===== config.mk =====
export PLATFORM = asap7
export DESIGN_NAME = instr_fetch_flat
export DESIGN_NICKNAME = d
export VERILOG_FILES = /design/src/rtl/mips_pkg.sv /design/src/rtl/instr_fetch_if.sv /design/src/rtl/fetch_next_pc.sv /design/src/rtl/instr_fetch.sv /design/src/flat_wrapper.sv
export SDC_FILE = /design/constraint.sdc
export NUM_CORES = 1
export LEC_CHECK = 0
export BUFFER_PORTS_ARGS = -buffer_cell BUFx4_ASAP7_75t_R
export CORE_MARGIN = 0.75
export CORE_UTILIZATION = 39
export CORNER = WC
export CTS_CLUSTER_SIZE = 12
export DETAILED_ROUTE_END_ITERATION = 10
export SETUP_SLACK_MARGIN = 20.0
export SLEW_MARGIN = 20
export SYNTH_ARGS = -nofsm -noshare
export SYNTH_HDL_FRONTEND = slang
export SYNTH_HIERARCHICAL = 1
export SYNTH_MINIMUM_KEEP_SIZE = 0
export SYNTH_SLANG_ARGS = --single-unit

===== constraint.sdc =====
# times in ps, capacitances in fF
create_clock -name clk -period 1440 [get_ports clk]
set_input_delay 72 -clock clk [delete_from_list [all_inputs] [get_ports clk]]
set_output_delay 72 -clock clk [all_outputs]
set_load 5 [all_outputs]

===== src/rtl/mips_pkg.sv =====
// Shared MIPS datapath definitions: next-PC select encodings, fetch FSM states, constants.
// Optional feature macro: FETCH_ALIGN_CHECK_EN adds the FAULT state.
package mips_pkg;

  localparam int unsigned XLEN    = 32;
  localparam int unsigned OPC_W   = 6;
  localparam int unsigned BOFF_W  = 16;
  localparam int unsigned JIDX_W  = 26;
  localparam int unsigned NSEL_W  = 2;

  localparam logic [XLEN-1:0] INSTR_NOP = 32'h0000_0000;

  typedef enum logic [NSEL_W-1:0] {
    NPC_SEQ    = 2'b00,
    NPC_BRANCH = 2'b01,
    NPC_JUMP   = 2'b10,
    NPC_JR     = 2'b11
  } npc_sel_e;

  typedef enum logic [1:0] {
    ST_FETCH = 2'b00,
    ST_HOLD  = 2'b01
`ifdef FETCH_ALIGN_CHECK_EN
    ,
    ST_FAULT = 2'b10
`endif
  } fetch_state_e;

endpackage


===== src/rtl/instr_fetch_if.sv =====
// Fetch-stage bus: instruction memory handshake plus decode-side hand-off.
// Optional feature macro: FETCH_ALIGN_CHECK_EN adds fetch_fault.
interface instr_fetch_if;
  import mips_pkg::*;

  logic              imem_req;
  logic [XLEN-1:0]   imem_addr;
  logic              imem_ack;
  logic [XLEN-1:0]   imem_rdata;
  logic [XLEN-1:0]   instr;
  logic [OPC_W-1:0]  opcode;
  logic [XLEN-1:0]   pc;
  logic [XLEN-1:0]   pc_plus4;
  logic              instr_valid;
  logic              instr_ready;
  logic [NSEL_W-1:0] nextpc_sel;
  logic              branch_taken;
  logic [BOFF_W-1:0] branch_offset;
  logic [JIDX_W-1:0] jump_index;
  logic [XLEN-1:0]   jr_target;
  logic [XLEN-1:0]   retired_count;
`ifdef FETCH_ALIGN_CHECK_EN
  logic              fetch_fault;
`endif

  // Fetch stage side
  modport master (
`ifdef FETCH_ALIGN_CHECK_EN
    output fetch_fault,
`endif
    output imem_req, imem_addr, instr, opcode, pc, pc_plus4, instr_valid, retired_count,
    input  imem_ack, imem_rdata, instr_ready, nextpc_sel, branch_taken,
           branch_offset, jump_index, jr_target
  );

  // Memory / downstream side
  modport slave (
`ifdef FETCH_ALIGN_CHECK_EN
    input  fetch_fault,
`endif
    input  imem_req, imem_addr, instr, opcode, pc, pc_plus4, instr_valid, retired_count,
    output imem_ack, imem_rdata, instr_ready, nextpc_sel, branch_taken,
           branch_offset, jump_index, jr_target
  );

endinterface


===== src/rtl/fetch_next_pc.sv =====
// Combinational next-PC resolution: sequential, branch, jump or jump-register.
module fetch_next_pc
  import mips_pkg::*;
(
  input  logic [XLEN-1:0]   pc_i,
  input  logic [NSEL_W-1:0] sel_i,
  input  logic              branch_taken_i,
  input  logic [BOFF_W-1:0] branch_offset_i,
  input  logic [JIDX_W-1:0] jump_index_i,
  input  logic [XLEN-1:0]   jr_target_i,
  output logic [XLEN-1:0]   pc_plus4_o,
  output logic [XLEN-1:0]   next_pc_o
);

  logic [XLEN-1:0] br_disp_c;

  assign pc_plus4_o = pc_i + 32'd4;
  // Word offset sign-extended and scaled to bytes
  assign br_disp_c  = {{14{branch_offset_i[15]}}, branch_offset_i, 2'b00};

  // Select target; all additions wrap modulo 2^32
  always_comb begin
    next_pc_o = pc_plus4_o;
    case (npc_sel_e'(sel_i))
      NPC_SEQ:    next_pc_o = pc_plus4_o;
      NPC_BRANCH: next_pc_o = branch_taken_i ? (pc_plus4_o + br_disp_c) : pc_plus4_o;
      NPC_JUMP:   next_pc_o = {pc_plus4_o[31:28], jump_index_i, 2'b00};
      NPC_JR:     next_pc_o = jr_target_i;
      default:    next_pc_o = pc_plus4_o;
    endcase
  end

endmodule


===== src/rtl/instr_fetch.sv =====
// MIPS instruction fetch stage: PC, imem req/ack handshake, hand-off to decode.
// Optional feature macro: FETCH_ALIGN_CHECK_EN traps misaligned next-PC into FAULT.
module instr_fetch
  import mips_pkg::*;
#(
  parameter logic [31:0] RESET_PC = 32'h0000_0000
) (
  input  logic           clk,
  input  logic           rst,
  instr_fetch_if.master  bus
);

  fetch_state_e    state_q, state_d;
  logic [XLEN-1:0] pc_q, pc_d;
  logic [XLEN-1:0] instr_q, instr_d;
  logic [XLEN-1:0] retired_q, retired_d;
  logic [XLEN-1:0] pc_plus4_c, npc_raw_c, npc_c;
  logic            fetch_ack_c, accept_c;
`ifdef FETCH_ALIGN_CHECK_EN
  logic            misalign_c;
`endif

  fetch_next_pc u_next_pc (
    .pc_i            (pc_q),
    .sel_i           (bus.nextpc_sel),
    .branch_taken_i  (bus.branch_taken),
    .branch_offset_i (bus.branch_offset),
    .jump_index_i    (bus.jump_index),
    .jr_target_i     (bus.jr_target),
    .pc_plus4_o      (pc_plus4_c),
    .next_pc_o       (npc_raw_c)
  );

`ifdef FETCH_ALIGN_CHECK_EN
  assign npc_c      = npc_raw_c;
  assign misalign_c = |npc_raw_c[1:0];
`else
  // Without the trap, targets are silently word-aligned
  assign npc_c      = npc_raw_c & ~32'h0000_0003;
`endif

  assign fetch_ack_c = (state_q == ST_FETCH) && bus.imem_ack;
  assign accept_c    = (state_q == ST_HOLD) && bus.instr_ready;

  // State register
  always_ff @(posedge clk) begin
    if (rst) state_q <= ST_FETCH;
    else     state_q <= state_d;
  end

  // Next-state logic
  always_comb begin
    state_d = state_q;
    case (state_q)
      ST_FETCH: if (bus.imem_ack) state_d = ST_HOLD;
      ST_HOLD: begin
        if (bus.instr_ready) begin
`ifdef FETCH_ALIGN_CHECK_EN
          state_d = misalign_c ? ST_FAULT : ST_FETCH;
`else
          state_d = ST_FETCH;
`endif
        end
      end
`ifdef FETCH_ALIGN_CHECK_EN
      ST_FAULT: state_d = ST_FAULT;
`endif
      default: state_d = ST_FETCH;
    endcase
  end

  // Datapath registers: pc, captured instruction, retire counter
  always_ff @(posedge clk) begin
    if (rst) begin
      pc_q      <= RESET_PC;
      instr_q   <= INSTR_NOP;
      retired_q <= '0;
    end else begin
      pc_q      <= pc_d;
      instr_q   <= instr_d;
      retired_q <= retired_d;
    end
  end

  // Datapath next values; a trapped target leaves pc at the faulting instruction
  always_comb begin
    pc_d      = pc_q;
    instr_d   = instr_q;
    retired_d = retired_q;
    if (fetch_ack_c) instr_d = bus.imem_rdata;
    if (accept_c) begin
      retired_d = retired_q + 32'd1;
`ifdef FETCH_ALIGN_CHECK_EN
      if (!misalign_c) pc_d = npc_c;
`else
      pc_d = npc_c;
`endif
    end
  end

  // State-decoded outputs; request and valid are forced low while in reset
  always_comb begin
    bus.imem_req    = 1'b0;
    bus.instr_valid = 1'b0;
`ifdef FETCH_ALIGN_CHECK_EN
    bus.fetch_fault = 1'b0;
`endif
    if (!rst) begin
      case (state_q)
        ST_FETCH: bus.imem_req    = 1'b1;
        ST_HOLD:  bus.instr_valid = 1'b1;
`ifdef FETCH_ALIGN_CHECK_EN
        ST_FAULT: bus.fetch_fault = 1'b1;
`endif
        default: ;
      endcase
    end
  end

  assign bus.imem_addr     = pc_q;
  assign bus.pc            = pc_q;
  assign bus.pc_plus4      = pc_plus4_c;
  assign bus.instr         = instr_q;
  assign bus.opcode        = instr_q[31:26];
  assign bus.retired_count = retired_q;

endmodule


===== src/flat_wrapper.sv =====
// flat-port wrapper written by rule: the top's interface ports become plain ports
module instr_fetch_flat import mips_pkg::*;
#(
  parameter logic [31:0] RESET_PC = 32'h0000_0000
)
  (clk, rst, bus_imem_req, bus_imem_addr, bus_instr, bus_opcode, bus_pc, bus_pc_plus4, bus_instr_valid, bus_retired_count, bus_imem_ack, bus_imem_rdata, bus_instr_ready, bus_nextpc_sel, bus_branch_taken, bus_branch_offset, bus_jump_index, bus_jr_target);
  instr_fetch_if bus_i ();
  input  logic clk;
  input  logic rst;
  output wire logic [$bits(bus_i.imem_req)-1:0] bus_imem_req;
  output wire logic [$bits(bus_i.imem_addr)-1:0] bus_imem_addr;
  output wire logic [$bits(bus_i.instr)-1:0] bus_instr;
  output wire logic [$bits(bus_i.opcode)-1:0] bus_opcode;
  output wire logic [$bits(bus_i.pc)-1:0] bus_pc;
  output wire logic [$bits(bus_i.pc_plus4)-1:0] bus_pc_plus4;
  output wire logic [$bits(bus_i.instr_valid)-1:0] bus_instr_valid;
  output wire logic [$bits(bus_i.retired_count)-1:0] bus_retired_count;
  input wire logic [$bits(bus_i.imem_ack)-1:0] bus_imem_ack;
  input wire logic [$bits(bus_i.imem_rdata)-1:0] bus_imem_rdata;
  input wire logic [$bits(bus_i.instr_ready)-1:0] bus_instr_ready;
  input wire logic [$bits(bus_i.nextpc_sel)-1:0] bus_nextpc_sel;
  input wire logic [$bits(bus_i.branch_taken)-1:0] bus_branch_taken;
  input wire logic [$bits(bus_i.branch_offset)-1:0] bus_branch_offset;
  input wire logic [$bits(bus_i.jump_index)-1:0] bus_jump_index;
  input wire logic [$bits(bus_i.jr_target)-1:0] bus_jr_target;
  assign bus_imem_req = bus_i.imem_req;
  assign bus_imem_addr = bus_i.imem_addr;
  assign bus_instr = bus_i.instr;
  assign bus_opcode = bus_i.opcode;
  assign bus_pc = bus_i.pc;
  assign bus_pc_plus4 = bus_i.pc_plus4;
  assign bus_instr_valid = bus_i.instr_valid;
  assign bus_retired_count = bus_i.retired_count;
  assign bus_i.imem_ack = bus_imem_ack;
  assign bus_i.imem_rdata = bus_imem_rdata;
  assign bus_i.instr_ready = bus_instr_ready;
  assign bus_i.nextpc_sel = bus_nextpc_sel;
  assign bus_i.branch_taken = bus_branch_taken;
  assign bus_i.branch_offset = bus_branch_offset;
  assign bus_i.jump_index = bus_jump_index;
  assign bus_i.jr_target = bus_jr_target;
  instr_fetch #(.RESET_PC(RESET_PC)) u_core (.clk(clk), .rst(rst), .bus(bus_i));
endmodule

== Word-level counts from Yosys, hierarchy flattened ==
Cells that the tools add are included.

* Bits in registers: 96
* Input bits: 113
* Memories: 0
* Output and inout bits: 168
* Memory bits (read-only): 0
* Latch bits: 0
* Memory bits (writable): 0
* Logic and storage cells: 27

* Shift-type cells: 0
* Multiplexer cells: 9
* $mul: 0
* Reduce and logical (&&, ||, !) cells: 5
* Bitwise gates (word level): 0
* Equality and inequality tests: 6
* $lt $le $gt $ge: 0
* Div/mod/pow operators: 0
* $add $sub $neg: 3

{| class="wikitable"
|+ Operator list
! cell !! number
|-
| 32-bit one-hot mux with 4 select lines || 1
|-
| 32-bit by 1-bit adder with 32-bit output, second input constant || 1
|-
| 32-bit by 3-bit adder with 32-bit output, second input constant || 1
|-
| 32-bit adder || 1
|-
| 32-bit two-way mux || 1
|-
| 2-bit by 1-bit == test with 1-bit output, second input constant || 2
|-
| 2-bit == test, second input constant || 2
|-
| 2-bit logical NOT || 2
|-
| 1-bit two-way mux || 4
|-
| 2-bit two-way mux || 2
|-
| 2-bit inequality test, second input constant || 2
|-
| 2-bit one-hot mux with 2 select lines || 1
|-
| 1-bit logical AND || 2
|-
| 2-bit AND reduction || 1
|}

== Depth between registers and ports, before layout ==
Gate-level depths: netlist (run 1).

* Depth in word-level cells: 4
* Gate-level depth with buffers: 20
* Mapped depth without buffers: 17

== By module ==
Netlist (run 1), hierarchy kept.

{| class="wikitable"
|+ By module, submodules not included
! module !! cells an instance !! area an instance (um^2) !! seq. area each (um^2) !! instances
|-
| instr_fetch || 575 || 67.797 || 27.702 || 1
|-
| fetch_next_pc || 605 || 65.129 || 0.000 || 1
|}

== Worst setup path after synthesis (run 1) ==
OpenSTA, ideal clock, no wires.

* Kind: register to register
* Start point: register u_core.pc_q[2], in the netlist u_core/bus.imem_addr[2]
* End point: register u_core.pc_q[22], in the netlist u_core/bus.imem_addr[22]
* Stages on the path, launching flop included: 20
* Period minus slack after synthesis: 921.8 ps
* Data required time: 1431.5 ps
* Path buffers: 3
* Arrival: 913.4 ps
* Setup time: 8.5 ps
* Path slack: 518.2 ps
* Path through: DFFHQNx1 INVx1 BUFx4f INVx1 AND2x2 FAx1 INVx1 OR2x2 OA211x2 OR4x1 AO31x2 AO221x1 AO32x2 XNOR2x1 AND2x2 OR3x1 OA211x2 BUFx6f OA211x2 BUFx2

* Word-level cells in the longest chain between the ends: 4

{| class="wikitable"
|+ RTL lines
! item !! line !! text
|-
| start: declaration || instr_fetch.sv:14 || <nowiki>logic [XLEN-1:0] pc_q, pc_d;</nowiki>
|-
| start signal: assignment || instr_fetch.sv:79 || <nowiki>pc_q <= pc_d;</nowiki>
|-
| 32-bit by 3-bit adder with 32-bit output || fetch_next_pc.sv:17 || <nowiki>assign pc_plus4_o = pc_i + 32'd4;</nowiki>
|-
| net bus_pc_plus4[2] || flat_wrapper.sv:15 || <nowiki>output wire logic [$bits(bus_i.pc_plus4)-1:0] bus_pc_plus4;</nowiki>
|-
| 32-bit adder || fetch_next_pc.sv:26 || <nowiki>NPC_BRANCH: next_pc_o = branch_taken_i ? (pc_plus4_o + br_disp_c) : pc_plus4_o;</nowiki>
|-
| 32-bit two-way mux || fetch_next_pc.sv:26 ||
|-
| 32-bit one-hot mux with 4 select lines || fetch_next_pc.sv:24 || <nowiki>case (npc_sel_e'(sel_i))</nowiki>
|-
| net u_core.npc_raw_c[22] || instr_fetch.sv:17 || <nowiki>logic [XLEN-1:0] pc_plus4_c, npc_raw_c, npc_c;</nowiki>
|}

The timed path passes the listed nets, and every way through them passes these cells.
A chain may end at the register's enable or synchronous reset.

== Worst setup path after layout (run 1) ==
* Start point: register u_core.pc_q[2], in the netlist u_core/bus.imem_addr[2]
* End point: register u_core.pc_q[31], in the netlist u_core/bus.imem_addr[31]

* Word-level cells in the longest chain between the ends: 4

{| class="wikitable"
|+ RTL lines
! item !! line
|-
| 32-bit by 3-bit adder with 32-bit output (*) || fetch_next_pc.sv:17
|-
| 32-bit adder || fetch_next_pc.sv:26
|-
| 32-bit two-way mux || fetch_next_pc.sv:26
|-
| 32-bit one-hot mux with 4 select lines (*) || fetch_next_pc.sv:24
|-
| net u_core.npc_raw_c[31] || instr_fetch.sv:17
|}

The timed path passes the listed nets; every way through them passes the cells marked *.

==> results of run 1 <==
flip-flops by register name (all words and copies together), names as in the netlist:
register	flops
u_core/bus.retired_count	32
u_core/bus.imem_addr	30
u_core/state_q	1
u_core/bus.instr	32
critical path, stage by stage (launching register included):
cell and delay (ps):
DFFHQNx1 81, INVx1 75, AND5x2 146, AND4x1 127, AND3x1 63, XNOR2x2 42, INVx1 56, OR4x1 70
OA21x2 41, AO221x1 47, OA22x2 48, AND4x1 30, OR3x1 43, AO221x1 45, OA211x2 48
power by group through the flow:
stage / combinational (mW) / sequential (mW) / clock, mW
after global routing: 0.0858 / 0.0671 / 0.0494
after detailed placement: 0.0824 / 0.0695 / 0
after global placement: 0.0822 / 0.0695 / 0
after CTS: 0.0827 / 0.0669 / 0.0478
after floorplan: 0.0655 / 0.0694 / 0
final: 0.0826 / 0.0669 / 0.0471
final timing paths:
path | from | end | depth (start not counted)
setup reg to reg | u_core/bus.imem_addr[2]$_SDFFE_PP0P_ | u_core/bus.imem_addr[31]$_SDFFE_PP0P_ | 14
setup / recovery | u_core/bus.imem_addr[2]$_SDFFE_PP0P_ | u_core/bus.imem_addr[31]$_SDFFE_PP0P_ | 14
hold reg to reg | u_core/bus.retired_count[31]$_SDFFE_PP0P_ | u_core/bus.retired_count[31]$_SDFFE_PP0P_ | 2
hold / removal | rst | u_core/bus.retired_count[5]$_SDFFE_PP0P_ | 3
layout by cell type, fill, tap and decap left out, types with 15 or more instances in the layout:
cell type,instances
BUFx4,281
AND4x1,31
OA21x2,21
AOI21x1,20
INVx1,133
AND3x1,41
XOR2x2,20
OR4x1,20
OR3x1,42
AO221x1,16
AND2x2,57
OR2x2,33
XNOR2x2,59
AND5x1,18
OAI21x1,15
OA211x2,94
NAND2x1,73
DFFHQNx1,95
AO21x1,84
final cells by class:
type                    instances  area, sq um  share of cell area
clock buffers                  14         2.27              0.0148
clock inverters                 1        0.321             0.00209
inverters                     140         6.28              0.0409
multi-input cells             757         84.8               0.552
flip-flops and latches         95         27.7               0.180
well taps                     136         3.97              0.0258
tie cells                       6        0.262             0.00171
repair buffers                277         28.1               0.183
metal layers:
metal,global-route usage,part of all wire,vias up
M7,0,0,-
M5,0.0264,0.037,0
M4,0.0249,0.088,148
M1,-,-,4222
M3,0.200,0.45,694
M6,0,0,0
M2,0.250,0.42,5909
through the flow:
stage	worst slack (ps)	utilization	hold WS, ps	instances	cell area, sq um
after floorplan	518	-	82.2	1183	133
after global placement	480	0.447	102	1411	151
after detailed placement	479	0.447	104	1411	151
after CTS	470	0.455	10.2	1426	154
after global routing	431	0.455	7.19	1426	154
final	457	0.455	15.4	1426	154
==> reports/metrics.cfg, run 1 <==
[clock_network]
clk_root_buffer_cell = BUFx4
cts-htree-levels = 3
path_clk_slew_ps = 44
clock_path_buffers = 2
postCtsSetupBuffers = 0
cts_buffers = 9
cts.repair.resized = 0
cts_tree = built
insertion_delay_ps = 100
cts_sinks = 95
ctsHoldBuffers = 0

[worst_hold_path]
hold_class = input pin to flip-flop

[grt]
grt_pass1_vias = 9788
grt_first_pass_wirelength_mm = 5.18
grt_max_degree = 49
overflow = 0
track_usage = 0.103

[pwr]
power_frac_comb = 0.420
ir_drop_uv = 375
leakage_nw = 2180
clockPowerShare = 0.239
swShare = 0.332
p_sw_uw = 65.2
power.total_uw = 197
p_per_area_nw_per_um2 = 1280
p_int_uw = 129
p_seq_frac = 0.340

[sta]
skew_ps = 7.35
setup_violations = 0
worst_pin_slew_ps = 235
max_freq_ghz = 1.02
finalCritPeriodShare = 0.682
rsz0062_at_grt = no
hold_violations = 0
min_period_ps = 983
maxSlewViolCount = 0
tns_ps = 0
relSlewSlack = 0.266

[setup_path]
cp-start-kind = flip-flop
worstPathRequired_ps = 1537
critical_path_class = flip-flop to flip-flop
r2r_slack_ps = 457
worstPathArrival_ps = 1079
crit_path_max_fanout = 28
cp-end-kind = flip-flop

[synthesis]
syn_avg_cell_area_sq_um = 0.113
syn_area_sq_um = 133
yosys_warnings = 34
netlist_instances = 1178

[route]
wl_m2_mm = 1.50
drc = 0
wl_m4_microns = 312
routed_wl_mm = 3.55
vias = 11000
dr.pass1.iters = 4
drtIter0Drc = 218
wl_m3_mm = 1.60
routedWlPerCell_microns = 2.49
vias_per_cell = 7.69
antenna_left = 0

[floorplan]
fp.dieH_microns = 19.9
pin_count = 281
num_rows = 68
die_width_microns = 19.9
die_area_sq_um = 398
floorplan.initialDensity = 0.392
core_area_sq_um = 338

[placement]
dp_hpwl_mm = 2.62
io_buffers = 272
gp_congestion = 0.572

[final_layout]
nFillCells = 1837
diodes = 0
layout-drive-gt1-share = 0.487
area_growth_pct = 15.9
final_nets = 1401

[status]
status = finished, final reports clean

[job]
max_cap_viol_count = 0

Power figures use the tool's default switching activity.
==> run 2, diff against run 1 <==
Clock period 1440 ps to 1020 ps, I/O delays scaled along.
==> reports/metrics.cfg, run 2 (synthesis results as in run 1) <==
[sta]
rsz0062_at_grt = no
min_period_ps = 913
setup_violations = 0
max_freq_ghz = 1.09
relSlewSlack = 0.259
maxSlewViolCount = 0
hold_violations = 0
finalCritPeriodShare = 0.895
worst_pin_slew_ps = 237
tns_ps = 0
skew_ps = 8.36

[grt]
grt_first_pass_wirelength_mm = 5.31
grtUsagem3 = 0.206
grt_pass1_vias = 9940
grt_max_degree = 50
grt_use_m4 = 0.0270
track_usage = 0.106
overflow = 0
grt_use_m2 = 0.255
grt-busiest-layer = M2

[status]
status = finished, final reports clean

[clock_network]
postCtsSetupBuffers = 0
cts-htree-levels = 3
path_clk_slew_ps = 47
cts_sinks = 95
cts_tree = built
ctsHoldBuffers = 1
cts_buffers = 9
cts.repair.resized = 0
insertion_delay_ps = 100
clock_path_buffers = 2
clk_root_buffer_cell = BUFx4

[pwr]
p_per_area_nw_per_um2 = 1720
leakage_nw = 2190
p_int_uw = 169
p_sw_uw = 92.7
p_seq_frac = 0.357
ir_drop_uv = 608
swShare = 0.351
clockPowerShare = 0.201
power_frac_comb = 0.442
power.total_uw = 264

[route]
antenna_left = 0
drc = 0
routedWlPerCell_microns = 2.49
vias_per_cell = 7.69
vias = 11100
routed_wl_mm = 3.58
drtIter0Drc = 334
dr.pass1.iters = 4

[placement]
io_buffers = 272
dp_hpwl_mm = 2.65
gp_congestion = 0.573

[final_layout]
nFillCells = 1830
layout-drive-gt1-share = 0.492
final_nets = 1415
final_cell_mix = BUFx4 (281), INVx1 (133), DFFHQNx1 (95)
diodes = 0
multi_input_area_sq_um = 84.8
area_growth_pct = 16.0
final_common_cell = BUFx4
regArea_sq_um = 27.7

[floorplan]
die_width_microns = 19.9
floorplan.initialDensity = 0.392
core_area_sq_um = 338
fp.dieH_microns = 19.9
pin_count = 281
num_rows = 68
die_area_sq_um = 398

[setup_path]
worstPathRequired_ps = 1097
critical_path_class = flip-flop to flip-flop
cp-end-kind = flip-flop
crit_path_max_fanout = 24
r2r_slack_ps = 107
worstPathArrival_ps = 990
cp-start-kind = flip-flop

[job]
max_cap_viol_count = 0

[worst_hold_path]
hold_class = input pin to flip-flop

-- run 2: area by class of cell --
type                    count  share of cell area
multi-input cells         757               0.551
repair buffers            291               0.189
flip-flops and latches     95               0.180
inverters                 140              0.0408
well taps                 136              0.0258
clock buffers              12             0.00938
clock inverters             3             0.00189
tie cells                   6             0.00171
-- run 2: per-stage QoR --
step | cells | hold WS, ps | cell area (sq um) | util | setup WS (ps)
after floorplan | 1183 | 61.2 | 133 | - | 98.2
after CTS | 1432 | 2.08 | 153 | 0.454 | 112
after global placement | 1416 | 101 | 152 | 0.448 | 124
after detailed placement | 1416 | 102 | 152 | 0.448 | 121
after global routing | 1440 | 0.674 | 154 | 0.455 | 83.2
final | 1440 | 9.32 | 154 | 0.455 | 107
-- run 2: routing by layer --
layer  routed length, microns  share of wire
M4                        341          0.095
M7                          0              0
M3                       1630           0.45
M2                       1480           0.41
M5                        129          0.036
M6                          0              0
-- run 2: power groups by stage --
stage	logic (mW)	clock network (mW)	registers (mW)
final	0.117	0.0531	0.0944
after global routing	0.121	0.0557	0.0946
after CTS	0.116	0.0533	0.0944
after detailed placement	0.116	0	0.0981
after global placement	0.116	0	0.0980
after floorplan	0.0919	0	0.0979
-- run 2: path summary, 6_finish.rpt --
kind                                             start                                   endpoint  depth (start not counted)
max               u_core/bus.imem_addr[2]$_SDFFE_PP0P_      u_core/bus.imem_addr[26]$_SDFFE_PP0P_                         14
min                                 bus_imem_rdata[14]          u_core/bus.instr[14]$_SDFFE_PP0P_                          2
max reg2reg       u_core/bus.imem_addr[2]$_SDFFE_PP0P_      u_core/bus.imem_addr[26]$_SDFFE_PP0P_                         14
min reg2reg  u_core/bus.retired_count[31]$_SDFFE_PP0P_  u_core/bus.retired_count[31]$_SDFFE_PP0P_                          2
-- run 2: worst max-delay path, stage by stage (launching register included) --
cell and delay, ps:
DFFHQNx1 82, INVx1 73, AND5x2 85, BUFx3 75
AND4x1 70, XOR2x2 67, XOR2x2 56, AO32x1 54
OA22x2 43, AO32x2 70, AO22x1 55, OR4x1 64
NAND2x1 22, OR3x1 27, OA211x2 38
